### src/rtl/eth_counter_tx.sv
// Counter-frame Ethernet transmitter: fixed header, sequence-stamped payload, optional FCS.
// Define ETH_COUNTER_FCS_EN to append a CRC-32 frame check sequence after the payload.
module eth_counter_tx #(
  parameter int          PAYLOAD_LEN = 46,
  parameter int          IFG_CYCLES  = 12,
  parameter int          CNT_W       = 32,
  parameter logic [47:0] DST_MAC     = 48'hFFFF_FFFF_FFFF,
  parameter logic [47:0] SRC_MAC     = 48'h0200_0000_0001,
  parameter logic [15:0] ETHERTYPE   = 16'h88B5
) (
  input  logic             CLK,
  input  logic             RST_N,
  input  logic             EN,
  output logic [7:0]       TX_TDATA,
  output logic             TX_TVALID,
  output logic             TX_TLAST,
  input  logic             TX_TREADY,
  output logic [CNT_W-1:0] FRAME_CNT,
  output logic             BUSY,
  output logic [2:0]       DBG_STATE
);

  // Stream handshake: a byte moves on a rising edge where TX_TVALID && TX_TREADY.
  // Once TX_TVALID is high, TX_TDATA/TX_TLAST hold until that transfer happens.

  localparam int           SEQ_BYTES = CNT_W / 8;
  localparam logic [111:0] HDR_BYTES = {DST_MAC, SRC_MAC, ETHERTYPE};
  localparam logic [10:0]  PAY_LAST  = 11'(PAYLOAD_LEN - 1);
  localparam logic [10:0]  GAP_LAST  = 11'(IFG_CYCLES - 1);

`ifdef ETH_COUNTER_FCS_EN
  typedef enum logic [2:0] {IDLE, HDR, PAY, FCS, GAP} state_e;
`else
  typedef enum logic [2:0] {IDLE, HDR, PAY, GAP} state_e;
`endif

  // With no inter-frame gap the frame ends straight back in IDLE.
  localparam state_e END_STATE = (IFG_CYCLES == 0) ? IDLE : GAP;

  state_e           state_q, state_d;
  logic [10:0]      idx_q, idx_d;
  logic [CNT_W-1:0] cnt_q, cnt_d;
  logic             xfer;

`ifdef ETH_COUNTER_FCS_EN
  logic [31:0] crc_q, crc_d;

  function automatic logic [31:0] crc_byte(input logic [31:0] c, input logic [7:0] d);
    logic [31:0] r;
    r = c;
    for (int b = 0; b < 8; b++) begin
      if (r[0] ^ d[b]) r = (r >> 1) ^ 32'hEDB8_8320;
      else             r = r >> 1;
    end
    return r;
  endfunction
`endif

  assign xfer      = TX_TVALID && TX_TREADY;
  assign BUSY      = (state_q != IDLE);
  assign DBG_STATE = state_q;
  // The sequence number and the completed-frame count always move together.
  assign FRAME_CNT = cnt_q;

  always_comb begin
    TX_TDATA  = 8'h00;
    TX_TVALID = 1'b0;
    TX_TLAST  = 1'b0;
    case (state_q)
      HDR: begin
        TX_TVALID = 1'b1;
        for (int k = 0; k < 14; k++) begin
          if (idx_q == 11'(k)) TX_TDATA = HDR_BYTES[8*(13-k) +: 8];
        end
      end
      PAY: begin
        TX_TVALID = 1'b1;
        TX_TDATA  = idx_q[7:0];
        for (int k = 0; k < SEQ_BYTES; k++) begin
          if (idx_q == 11'(k)) TX_TDATA = cnt_q[8*(SEQ_BYTES-1-k) +: 8];
        end
`ifndef ETH_COUNTER_FCS_EN
        TX_TLAST = (idx_q == PAY_LAST);
`endif
      end
`ifdef ETH_COUNTER_FCS_EN
      FCS: begin
        TX_TVALID = 1'b1;
        TX_TLAST  = (idx_q == 11'd3);
        case (idx_q[1:0])
          2'd0:    TX_TDATA = ~crc_q[7:0];
          2'd1:    TX_TDATA = ~crc_q[15:8];
          2'd2:    TX_TDATA = ~crc_q[23:16];
          default: TX_TDATA = ~crc_q[31:24];
        endcase
      end
`endif
      default: ;
    endcase
  end

  always_comb begin
    state_d = state_q;
    idx_d   = idx_q;
    cnt_d   = cnt_q;
`ifdef ETH_COUNTER_FCS_EN
    crc_d   = crc_q;
`endif
    case (state_q)
      IDLE: begin
        if (EN) begin
          state_d = HDR;
          idx_d   = 11'd0;
`ifdef ETH_COUNTER_FCS_EN
          crc_d   = 32'hFFFF_FFFF;
`endif
        end
      end
      HDR: begin
        if (xfer) begin
`ifdef ETH_COUNTER_FCS_EN
          crc_d = crc_byte(crc_q, TX_TDATA);
`endif
          if (idx_q == 11'd13) begin
            state_d = PAY;
            idx_d   = 11'd0;
          end else begin
            idx_d = idx_q + 11'd1;
          end
        end
      end
      PAY: begin
        if (xfer) begin
`ifdef ETH_COUNTER_FCS_EN
          crc_d = crc_byte(crc_q, TX_TDATA);
`endif
          if (idx_q == PAY_LAST) begin
            idx_d = 11'd0;
`ifdef ETH_COUNTER_FCS_EN
            state_d = FCS;
`else
            state_d = END_STATE;
            cnt_d   = cnt_q + CNT_W'(1);
`endif
          end else begin
            idx_d = idx_q + 11'd1;
          end
        end
      end
`ifdef ETH_COUNTER_FCS_EN
      FCS: begin
        if (xfer) begin
          if (idx_q == 11'd3) begin
            state_d = END_STATE;
            idx_d   = 11'd0;
            cnt_d   = cnt_q + CNT_W'(1);
          end else begin
            idx_d = idx_q + 11'd1;
          end
        end
      end
`endif
      GAP: begin
        if (idx_q == GAP_LAST) begin
          state_d = IDLE;
          idx_d   = 11'd0;
        end else begin
          idx_d = idx_q + 11'd1;
        end
      end
      default: state_d = IDLE;
    endcase
  end

  always_ff @(posedge CLK or negedge RST_N) begin
    if (!RST_N) begin
      state_q <= IDLE;
      idx_q   <= 11'd0;
      cnt_q   <= '0;
`ifdef ETH_COUNTER_FCS_EN
      crc_q   <= 32'hFFFF_FFFF;
`endif
    end else begin
      state_q <= state_d;
      idx_q   <= idx_d;
      cnt_q   <= cnt_d;
`ifdef ETH_COUNTER_FCS_EN
      crc_q   <= crc_d;
`endif
    end
  end

endmodule

### config.mk
export PLATFORM = ihp-sg13g2
export DESIGN_NAME = eth_counter_tx
export DESIGN_NICKNAME = d
export VERILOG_FILES = /design/src/rtl/eth_counter_tx.sv
export SDC_FILE = /design/constraint.sdc
export NUM_CORES = 1
export LEC_CHECK = 0
export ABC_CLOCK_PERIOD_IN_PS = 1500
export BUFFER_PORTS_ARGS = -buffer_cell sg13g2_buf_4
export CAP_MARGIN = 15
export CORE_MARGIN = 20
export CORE_UTILIZATION = 57
export DETAILED_ROUTE_END_ITERATION = 10
export PLACE_DENSITY = 0.89
export SKIP_CTS_REPAIR_TIMING = 1
export SYNTH_ARGS = -nofsm -noshare
export SYNTH_HDL_FRONTEND = slang
export SYNTH_SLANG_ARGS = --single-unit
### constraint.sdc
create_clock -name CLK -period 1.5 [get_ports CLK]
set_input_delay 0.3 -clock CLK [delete_from_list [all_inputs] [get_ports CLK]]
set_output_delay 0.3 -clock CLK [all_outputs]
set_load 0.05 [all_outputs]
==> results of run 1 <==
[state kept, by name, summed over array words and instances (netlist names)]
signal and flops:
FRAME_CNT 32, idx_q 11, DBG_STATE 2
[worst register-to-register path, stage by stage (launching register included)]
cell	delay, ns
dfrbpq_2	0.19
nor4_2	0.20
buf_1	0.13
nand4_1	0.14
buf_1	0.12
nor4_2	0.14
buf_1	0.14
nand4_1	0.12
xnor2_1	0.12
[metrics by stage]
stage / instances / hold slack [ns]
finish: 413 / 0.253
global route: 413 / 0.242
CTS: 405 / 0.244
detailed placement: 389 / 0.298
global placement: 389 / 0.304
floorplan: 302 / 0.299
[placed cells by master (no fill, tap or decap), types with 7 or more instances in the layout]
cell type	Yosys	final
buf_1	11	57
buf_4	0	54
dfrbpq_1	45	40
xnor2_1	29	29
nand2_1	26	24
nor2_1	20	19
nand3_1	14	14
o21ai_1	14	14
nand4_1	14	14
inv_1	10	13
and2_1	13	13
a21oi_1	13	12
xor2_1	11	11
a22oi_1	10	10
nor3_1	11	10
and4_1	9	9
nor2b_1	8	7
buf_8	0	7
[how the worst max path moves through the flow]
stage	slack (ns)	startpoint	cells past startpoint	endpoint
2_1_floorplan	0.01	DBG_STATE[1]	5	TX_TDATA[7]
3_3_place_gp	0.06	idx_q[10]	7	TX_TDATA[1]
3_5_place_dp	0.02	idx_q[10]	6	TX_TDATA[0]
4_1_cts	-0.25	idx_q[10]	6	TX_TDATA[0]
5_1_grt	-0.30	idx_q[4]	6	TX_TDATA[0]
6_report	-0.24	idx_q[4]	6	TX_TDATA[0]
[layer usage]
layer / share of wire (%) / GRT usage (%) / up-vias
Metal1: - / - / 1317
Metal2: 50 / 20.1 / 1195
Metal3: 45 / 14.1 / 98
Metal4: 5.2 / 0 / 4
Metal5: 0.092 / 0 / -
[layout make-up]
cell class / count / share of cell area [%]
multi-input combinational: 231 / 40.8
sequential: 45 / 35.4
timing repair buffer: 110 / 20.0
clock buffer: 13 / 2.55
inverter: 10 / 0.871
clock inverter: 3 / 0.261
tie: 1 / 0.116
[report_power, final]
group	switching (mW)	internal, mW
Sequential	0.0908	1.76
Clock	0.273	0.256
Combinational	1.19	0.865
[kinds of logic after synthesis]
group,count (synthesis),share of synthesized area [%]
buffers and inverters,25,3.49
multiplexers,7,3.01
other,1,0.149
flip-flops,45,45.1
AND/OR/NAND/NOR,140,27.2
XOR/XNOR,40,11.9
AO/OA/AOI/OAI,44,9.16
==> key figures, run 1 <==
Yosys
  – Fraction of synthesized cell area taken by the top area cell type: between 40% and 50%
  – Top cells by count, synth: 45 x dfrbpq_1, 29 x xnor2_1, 26 x nand2_1
  – Most frequent cell after synthesis: dfrbpq_1
  – Ys flop type: dfrbpq_1
  – Avg Cell Area, Syn: ~16 um^2
  – Yosys reg bits: 45
  – Sequential fraction of the synthesis area: 45.1%
  – Cell variety after synth: 30
  – Synth Instances: 302
  – Ys Warns: 1
  – Post-Syn Area: a little under 0.005 mm^2
  – Syn Nets: between 300 and 400
  – Yosys top cell by area: dfrbpq_1
  – Synth top area cells: dfrbpq_1 45%, xnor2_1 8.6%, nand2_1 3.9%, xor2_1 3.3%, nand4_1 3.1%

Layout
  – Footprint of the multi-input gates: 0.00255 mm^2
  – Ratio of cells with drive above 1 in the final layout: ~20%
  – Final Cell Area: roughly 0.0063 mm^2
  – Layout Nets: around 400
  – FF/Latch Area: 0.00221 mm^2
  – Layout fillers: between 300 and 400
  – Syn-to-layout area delta: 28.0%
  – Post-layout util: roughly four fifths
  – # diodes: 0

STA
  – Worst relative slew slack: between 80% and 90%
  – Min Clock Period, post-route: between 1.5 and 2 ns
  – Clock skew: just over 0.009 ns
  – Setup TNS: -1.49 ns
  – Fin. Hold Viols: 0
  – Max-fanout violation count: 0
  – Final setup fails: 8
  – Period Utilization, post-route: 116%
  – Final WS setup: -0.239 ns
  – RSZ-0062 raised after global routing: true
  – Max-slew violation count: 0
  – Fmax achieved: 575 MHz
  – Tightest Pin Transition: 0.274 ns

Route
  – WL/cell: between 20 and 30 um
  – Via density: about 6.3
  – Wire length on Metal4: ~570 um
  – Iteration-0 DRC Markers: approximately 160
  – DRT Metal2 WL: around 5400 um
  – Drt pass-1 iters: 4
  – Total Wirelength: between 10,000 and 15,000 um
  – # DRC: 0
  – Via count: around 2,600
  – WL Metal3: just under 5000 um
  – Antenna Nets Post-Route: 0

Power
  – Tot Pwr: about 4.4 mW
  – Pwr/cell area: between 700 and 800 mW/mm^2
  – Leakage: 155 nW
  – VDD IR max: 11.0 mV

Flow run
  – Max cap viols: 0

Placement
  – Placed Area: approximately 0.0059 mm^2
  – PortBufs: 48
  – Gpl congestion: roughly 0.52
  – Setup WS pre-CTS: between 0.015 and 0.02 ns
  – Post-DP HPWL: about 8500 um

Critical path
  – Crit path DAT: 1.44 ns
  – Reg-to-Reg End: FRAME_CNT[31]
  – CP Cell Sequence: nor4_2, nand2_1, nor4_2, buf_1, a21o_1, buf_4
  – Delay-heaviest family, CP: simple AND/OR/NAND/NOR gates
  – CP endpoint kind: output pin
  – Most Frequent Cell on Critical Path: nor4_2
  – CP Class: reg -> out
  – Critical path peak fanout: 4
  – Required time of the critical path: around 1.2 ns
  – WP buf/inv: 2
  – Worst r2r src: idx_q[4]
  – Critical Path Max Stage Delay: 0.22 ns
  – CP max stage cell: nor4_2
  – Slack of the worst reg-to-reg path: 0.08 ns
  – R2r worst-path depth: 8
  – CP Launch Type: flop

Clock tree
  – CTS root buf: buf_4
  – CTS tree: done
  – Clock sink count: 45
  – H-tree levels: 3
  – Clk slew on worst S/H paths: about 0.050 ns
  – Clock Latency Late Sink: 0.23 ns
  – Bufs on Longest Clock Path: 2
  – CTS Buf Count: 9

Min path
  – HP Class: in -> reg
  – Worst hold endpoint: idx_q[7]
  – Worst Hold Launch: EN
  – Hold Path Stages: 2

Die
  – Die ar.: between 0.015 and 0.02 mm^2
  – Tap cells: 0
  – # IOs: 50
  – Vert. Die Dim: 133 um
  – Site Rows: 23
  – Core area: between 0.008 and 0.009 mm^2
  – Initial Utilization: between 60% and 70%
  – Die Wd: around 130 um

Global routing
  – Gr ovfl total: 0
  – Initial antenna violation count: 0
  – Largest net degree at the start of global routing: 9
  – Number of global-route vias before repair: between 2,000 and 3,000
  – First-pass GRT wire length: roughly 17,000 um
  – GRT Total Usage: between 8 and 9%

Run status
  – Failing checks: negative setup slack
  – Outcome: complete, but fails checks
No activity file was read; power rests on OpenSTA's default activity.
==> inputs of run 2 (changes only) <==
--- a/config.mk
+++ b/config.mk
@@ -5,13 +5,14 @@
 export SDC_FILE = /design/constraint.sdc
 export NUM_CORES = 1
 export LEC_CHECK = 0
+export ABC_AREA = 1
 export ABC_CLOCK_PERIOD_IN_PS = 1500
 export BUFFER_PORTS_ARGS = -buffer_cell sg13g2_buf_4
 export CAP_MARGIN = 15
 export CORE_MARGIN = 20
-export CORE_UTILIZATION = 57
+export CORE_UTILIZATION = 56
 export DETAILED_ROUTE_END_ITERATION = 10
-export PLACE_DENSITY = 0.89
+export PLACE_DENSITY = 0.88
 export SKIP_CTS_REPAIR_TIMING = 1
 export SYNTH_ARGS = -nofsm -noshare
 export SYNTH_HDL_FRONTEND = slang
==> run 2 against run 1 <==
Against the previous run:
- the run still ends with negative setup slack unresolved
- routed wire length rose by 13%
- critical path depth rose by 6
- global-route usage rose by 0.68 points
- synthesized cell count rose by 7.6%
- sequential share of layout area fell by 0.53 points
- clock skew barely moved
- largest cell class is now sequential cells
- largest power group unchanged
- highest routed layer unchanged
==> key figures, run 2 <==
Power
  – Leakage: about 150 nW
  – Clock power frac: around 13%
  – Combinational power share: between 40% and 50%
  – Sequential Power Share: a little over two fifths
  – Sw frac: 36.4%
  – P_sw: 1.49 mW
  – VDD IR max: ~8.0 mV
  – Tot Pwr: 4.11 mW
  – Pwr/cell area: around 640 mW/mm^2
  – Cell-internal power: 2.61 mW

Flow run
  – Max cap viols: 0

Yosys
  – Cell variety after synth: 27
  – Ys Warns: 1
  – Syn Nets: around 330
  – Yosys top cell by area: dfrbpq_1
  – Most frequent cell after synthesis: inv_1
  – Post-Syn Area: approximately 0.0047 mm^2
  – Synth Instances: around 330
  – Synth top area cells: dfrbpq_1 47%, nand2_1 6.8%, xnor2_1 6.8%, inv_1 6.3%, nor2_1 5.0%
  – Avg Cell Area, Syn: about 14 um^2
  – Sequential fraction of the synthesis area: 47.2%
  – Ys flop type: dfrbpq_1
  – Top cells by count, synth: 54 x inv_1, 45 x dfrbpq_1, 44 x nand2_1
  – Yosys reg bits: 45
  – Fraction of synthesized cell area taken by the top area cell type: 47.2%

Route
  – WL Metal3: around 5100 um
  – Via density: slightly above 6
  – Iteration-0 DRC Markers: 205
  – # DRC: 0
  – Drt pass-1 iters: 4
  – WL/cell: approximately 26 um
  – Total Wirelength: ~12,000 um
  – Antenna Nets Post-Route: 0
  – Via count: slightly below 3,000
  – DRT Metal2 WL: ~5700 um
  – Wire length on Metal4: roughly 1400 um

STA
  – Fin. Hold Viols: 0
  – Final setup fails: 21
  – Min Clock Period, post-route: between 1.5 and 2 ns
  – Tightest Pin Transition: about 0.26 ns
  – Fmax achieved: approximately 530 MHz
  – Clock skew: roughly 0.009 ns
  – RSZ-0062 raised after global routing: true
  – Max-fanout violation count: 0
  – Max-slew violation count: 0
  – Hold_ws: approximately 0.28 ns
  – Setup TNS: -4.39 ns
  – Worst relative slew slack: around nine tenths
  – Period Utilization, post-route: 127%
  – Final WS setup: -0.404 ns

Layout
  – FF/Latch Area: 0.00224 mm^2
  – Syn-to-layout area delta: 37.6%
  – Ratio of cells with drive above 1 in the final layout: 28.7%
  – Non-filler cells, final: 480
  – Layout Nets: ~480
  – Layout fillers: about 300
  – Max FFs per register: 32
  – Most common cell after layout, fill and taps aside: buf_1
  – # diodes: 0
  – Footprint of the multi-input gates: ~0.0022 mm^2
  – Commonest non-fill, non-tap cells in the layout: 86 x buf_1, 55 x buf_4, 50 x inv_1, 38 x nand2_1, 28 x nor2_1

Die
  – Vert. Die Dim: 131 um
  – Tap cells: 0
  – Core area: ~0.0079 mm^2
  – Initial Utilization: 59.0%
  – Die ar.: 0.0173 mm^2
  – Die Wd: around 130 um
  – Site Rows: 23
  – # IOs: 50

Placement
  – Gpl congestion: 0.519
  – PortBufs: 48
  – Post-DP HPWL: between 9000 and 10,000 um
  – Setup WS pre-CTS: -0.126 ns
  – Placed Cells: 455

Global routing
  – Number of global-route vias before repair: 2,743
  – Gr ovfl total: 0
  – Initial antenna violation count: 0
  – GRT Total Usage: a little under a tenth
  – Largest net degree at the start of global routing: 9
  – First-pass GRT wire length: about 17,000 um

Run status
  – Outcome: complete, but fails checks
  – Failing checks: negative setup slack

Critical path
  – Required time of the critical path: around 1.2 ns
  – CP endpoint kind: output pin
  – CP Class: reg -> out
  – Critical path peak fanout: 8
  – CP Launch Type: flop
  – Crit path DAT: about 1.6 ns

Clock tree
  – CTS Buf Count: 9
  – CTS root buf: buf_4
  – Clock Latency Late Sink: ~0.24 ns
  – Clock sink count: 45
  – H-tree levels: 3
  – Bufs on Longest Clock Path: 2
  – Clk slew on worst S/H paths: roughly 0.050 ns
  – CTS tree: done

Min path
  – HP Class: in -> async
==> run 2: cell types whose count changed in the layout (fill, tap and decap cells not counted), moves of 9 or more <==
cell / before / now
nand2_1: 24 / 38
and2_1: 13 / 0
dfrbpq_2: 5 / 22
inv_1: 13 / 50
nand2_2: 2 / 11
nor2_1: 19 / 28
buf_1: 57 / 86
nor2_2: 1 / 12
xor2_1: 11 / 1
dfrbpq_1: 40 / 23
==> run 2: final timing paths <==
check | start | endpoint | slack (ns) | cells past startpoint
setup / recovery | idx_q[7] | TX_TDATA[5] | -0.40 | 12
hold / removal | RST_N | FRAME_CNT[19] | 0.28 | 1
setup reg to reg | idx_q[7] | FRAME_CNT[11] | -0.24 | 17
hold reg to reg | FRAME_CNT[16] | FRAME_CNT[17] | 0.31 | 2
max in group asynchronous | RST_N | FRAME_CNT[13] | 0.89 | 2
min in group CLK | FRAME_CNT[16] | FRAME_CNT[17] | 0.31 | 2
==> run 2: power by group through the flow <==
stage               registers, mW  logic (mW)  clock network [mW]
floorplan                    1.83       0.925                   0
global placement             1.76        1.58                   0
detailed placement           1.77        1.61                   0
global route                 1.75        1.95               0.595
finish                       1.75        1.81               0.552
CTS                          1.75        1.63               0.558
==> run 2: per-layer routing <==
metal / GRT usage [%] / up-vias / part of all wire, %
Metal2: 22.3 / 1310 / 47
Metal5: 0 / - / 0.27
Metal1: - / 1408 / -
Metal3: 14.4 / 214 / 42
Metal4: 0.434 / 6 / 11
==> run 2: worst max-delay path: stages, from the launching register on <==
cell	delay, ns
dfrbpq_2	0.20
nor2_2	0.06
nand2_2	0.05
buf_2	0.08
nor3_2	0.09
inv_2	0.05
nor3_2	0.11
inv_2	0.08
nor2b_2	0.16
nand2_1	0.09
and4_1	0.10
o21ai_1	0.13
buf_4	0.17
==> run 2: cells by family after synthesis <==
kind of cell    share of synthesized area, %
xor+xnor                                7.14
flops                                   47.2
buf+inv                                 6.67
compound gates                          8.80
simple gates                            30.1
other cells                            0.155
==> run 2: per-stage QoR <==
step           area [um^2]  util [%]
2_1_floorplan         4770         -
3_3_place_gp          6060      76.5
3_5_place_dp          6060      76.5
4_1_cts               6240      78.7
5_1_grt               6440      81.2
6_report              6440      81.2
==> run 2: final cells by class <==
cell class / instances / area share [%]
clock buffer: 13 / 2.48
timing repair buffer: 140 / 22.4
clock inverter: 3 / 0.254
multi-input combinational: 223 / 34.8
inverter: 55 / 4.99
tie: 1 / 0.113
sequential: 45 / 34.9
==> inputs of run 3 (changes only) <==
--- a/config.mk
+++ b/config.mk
@@ -6,7 +6,7 @@
 export NUM_CORES = 1
 export LEC_CHECK = 0
 export ABC_AREA = 1
-export ABC_CLOCK_PERIOD_IN_PS = 1500
+export ABC_CLOCK_PERIOD_IN_PS = 1800
 export BUFFER_PORTS_ARGS = -buffer_cell sg13g2_buf_4
 export CAP_MARGIN = 15
 export CORE_MARGIN = 20
==> constraint.sdc (replaced) <==
create_clock -name CLK -period 1.8 [get_ports CLK]
set_input_delay 0.36 -clock CLK [delete_from_list [all_inputs] [get_ports CLK]]
set_output_delay 0.36 -clock CLK [all_outputs]
set_load 0.05 [all_outputs]
==> run 3 against run 2 <==
Against the previous run:
- the flow still finishes with violations (negative setup slack)
- sequential power fell by 16%
- non-clock buffer count shrank 35
- clock-buffer cell count shrank 4
- worst hold slack better by 0.017 ns
==> key figures, run 3 (synthesis gave the netlist of run 2 again) <==
Global routing
  – GRT Total Usage: 8.52%
  – First-pass GRT wire length: about 17,000 um
  – Gr ovfl total: 0
  – Largest net degree at the start of global routing: 9
  – Initial antenna violation count: 0
  – Number of global-route vias before repair: approximately 2,600

Die
  – Tap cells: 0
  – Die ar.: between 0.015 and 0.02 mm^2
  – Initial Utilization: approximately three fifths
  – # IOs: 50
  – Core area: between 0.007 and 0.008 mm^2
  – Vert. Die Dim: around 130 um
  – Die Wd: 131 um
  – Site Rows: 23

Placement
  – Post-DP HPWL: between 8000 and 9000 um
  – Gpl congestion: 0.524
  – PortBufs: 48

Route
  – Iteration-0 DRC Markers: approximately 140
  – Antenna Nets Post-Route: 0
  – Via density: about 6.0
  – WL/cell: approximately 24 um
  – # DRC: 0
  – Drt pass-1 iters: 4
  – Via count: ~2,600
  – Total Wirelength: ~11,000 um

Critical path
  – Crit path DAT: 1.61 ns
  – Setup crit start: idx_q[8]
  – Critical Path Max Stage Delay: approximately 0.19 ns
  – Required time of the critical path: approximately 1.4 ns
  – CP Cell Sequence: nor2_2, nand2_2, nor3_2, inv_2, nor3_2, inv_2, nor2b_2, buf_1, nand2_1, and3_1, o21ai_1, buf_4
  – CP Class: reg -> out
  – Critical path peak fanout: 8
  – Slack of the worst reg-to-reg path: -0.05 ns
  – Reg-to-Reg End: FRAME_CNT[30]
  – Worst r2r src: idx_q[1]
  – CP Launch Type: flop
  – CP endpoint kind: output pin
  – CP endpoint: TX_TDATA[4]
  – CP max stage cell: dfrbpq_2
  – R2r worst-path depth: 14

Clock tree
  – CTS root buf: buf_4
  – Bufs on Longest Clock Path: 2
  – H-tree levels: 3
  – Clock sink count: 45
  – Clock Latency Late Sink: about 0.23 ns
  – Clk slew on worst S/H paths: ~0.04 ns
  – CTS tree: done
  – CTS Buf Count: 9

Layout
  – Footprint of the multi-input gates: ~0.0022 mm^2
  – Commonest non-fill, non-tap cells in the layout: 53 x inv_1, 53 x buf_4, 52 x buf_1, 38 x nand2_1, 34 x dfrbpq_1
  – Syn-to-layout area delta: 30.3%
  – Layout Nets: about 440
  – Layout fillers: around 350
  – # diodes: 0
  – Post-layout util: 76.8%
  – FF/Latch Area: between 0.002 and 0.0025 mm^2
  – Ratio of cells with drive above 1 in the final layout: around a quarter
  – Max FFs per register: 32

STA
  – Hold_ws: ~0.3 ns
  – Tightest Pin Transition: ~0.23 ns
  – Min Clock Period, post-route: roughly 2 ns
  – Clock skew: roughly 0.0034 ns
  – RSZ-0062 raised after global routing: true
  – Final setup fails: 11
  – Fin. Hold Viols: 0
  – Fmax achieved: 507 MHz
  – Final WS setup: -0.172 ns
  – Worst relative slew slack: roughly nine tenths
  – Max-fanout violation count: 0
  – Max-slew violation count: 0
  – Period Utilization, post-route: 110%

Power
  – Leakage: 156 nW
  – VDD IR max: 6.52 mV
  – Tot Pwr: ~3.3 mW
  – Pwr/cell area: approximately 540 mW/mm^2

Flow run
  – Max cap viols: 0

Run status
  – Outcome: complete, but fails checks
  – Failing checks: negative setup slack

Min path
  – HP Class: reg -> reg
==> run 3: cell count changes in the layout (fill, tap and decap cells not counted), sizes merged <==
cell and delta:
buf -39
==> run 3: per-layer routing <==
metal	wire length (um)	share of wire, %	track usage (%)	up-vias
Metal4	540	5.0	0.244	6
Metal5	49	0.46	0	-
Metal3	4710	44	13.2	89
Metal2	5430	51	21.7	1210
Metal1	-	-	-	1330
==> run 3: worst min-delay path by stage <==
stage	start	to	cells past startpoint
after global routing	RST_N	idx_q[4]	1
after CTS	idx_q[9]	idx_q[9]	2
after detailed placement	idx_q[9]	idx_q[9]	2
after floorplan	idx_q[9]	idx_q[9]	2
after global placement	idx_q[9]	idx_q[9]	2
final	idx_q[9]	idx_q[9]	2
==> run 3: final cells by class <==
type,count,share of cell area [%]
multi-input combinational,223,36.6
sequential,45,36.5
timing repair buffer,105,19.2
inverter,55,5.12
clock buffer,9,2.14
clock inverter,3,0.268
tie,1,0.119
==> run 3: metrics by stage <==
step,cell area (um^2),TNS [ns],worst slack (ns),instances
floorplan,4690,-0.00653,-0.00653,325
global placement,5630,0,0.101,405
detailed placement,5630,-0.0180,-0.0180,405
CTS,5770,-1.81,-0.249,417
global route,6090,-2.40,-0.259,441
finish,6090,-1.07,-0.172,441
==> run 3: worst max-delay path, delay by kind of cell, from the launching register on <==
| family | cells | cell delay [ns] |
|---|---|---|
| simple gates | 7 | 0.66 |
| buf+inv | 4 | 0.42 |
| flops | 1 | 0.19 |
| compound gates | 1 | 0.11 |
==> run 3: power breakdown <==
group	total, mW	switching (mW)	internal, mW
clock network	0.404	0.216	0.189
logic	1.39	0.889	0.502
registers	1.47	0.0389	1.43
total	3.26	1.14	2.12
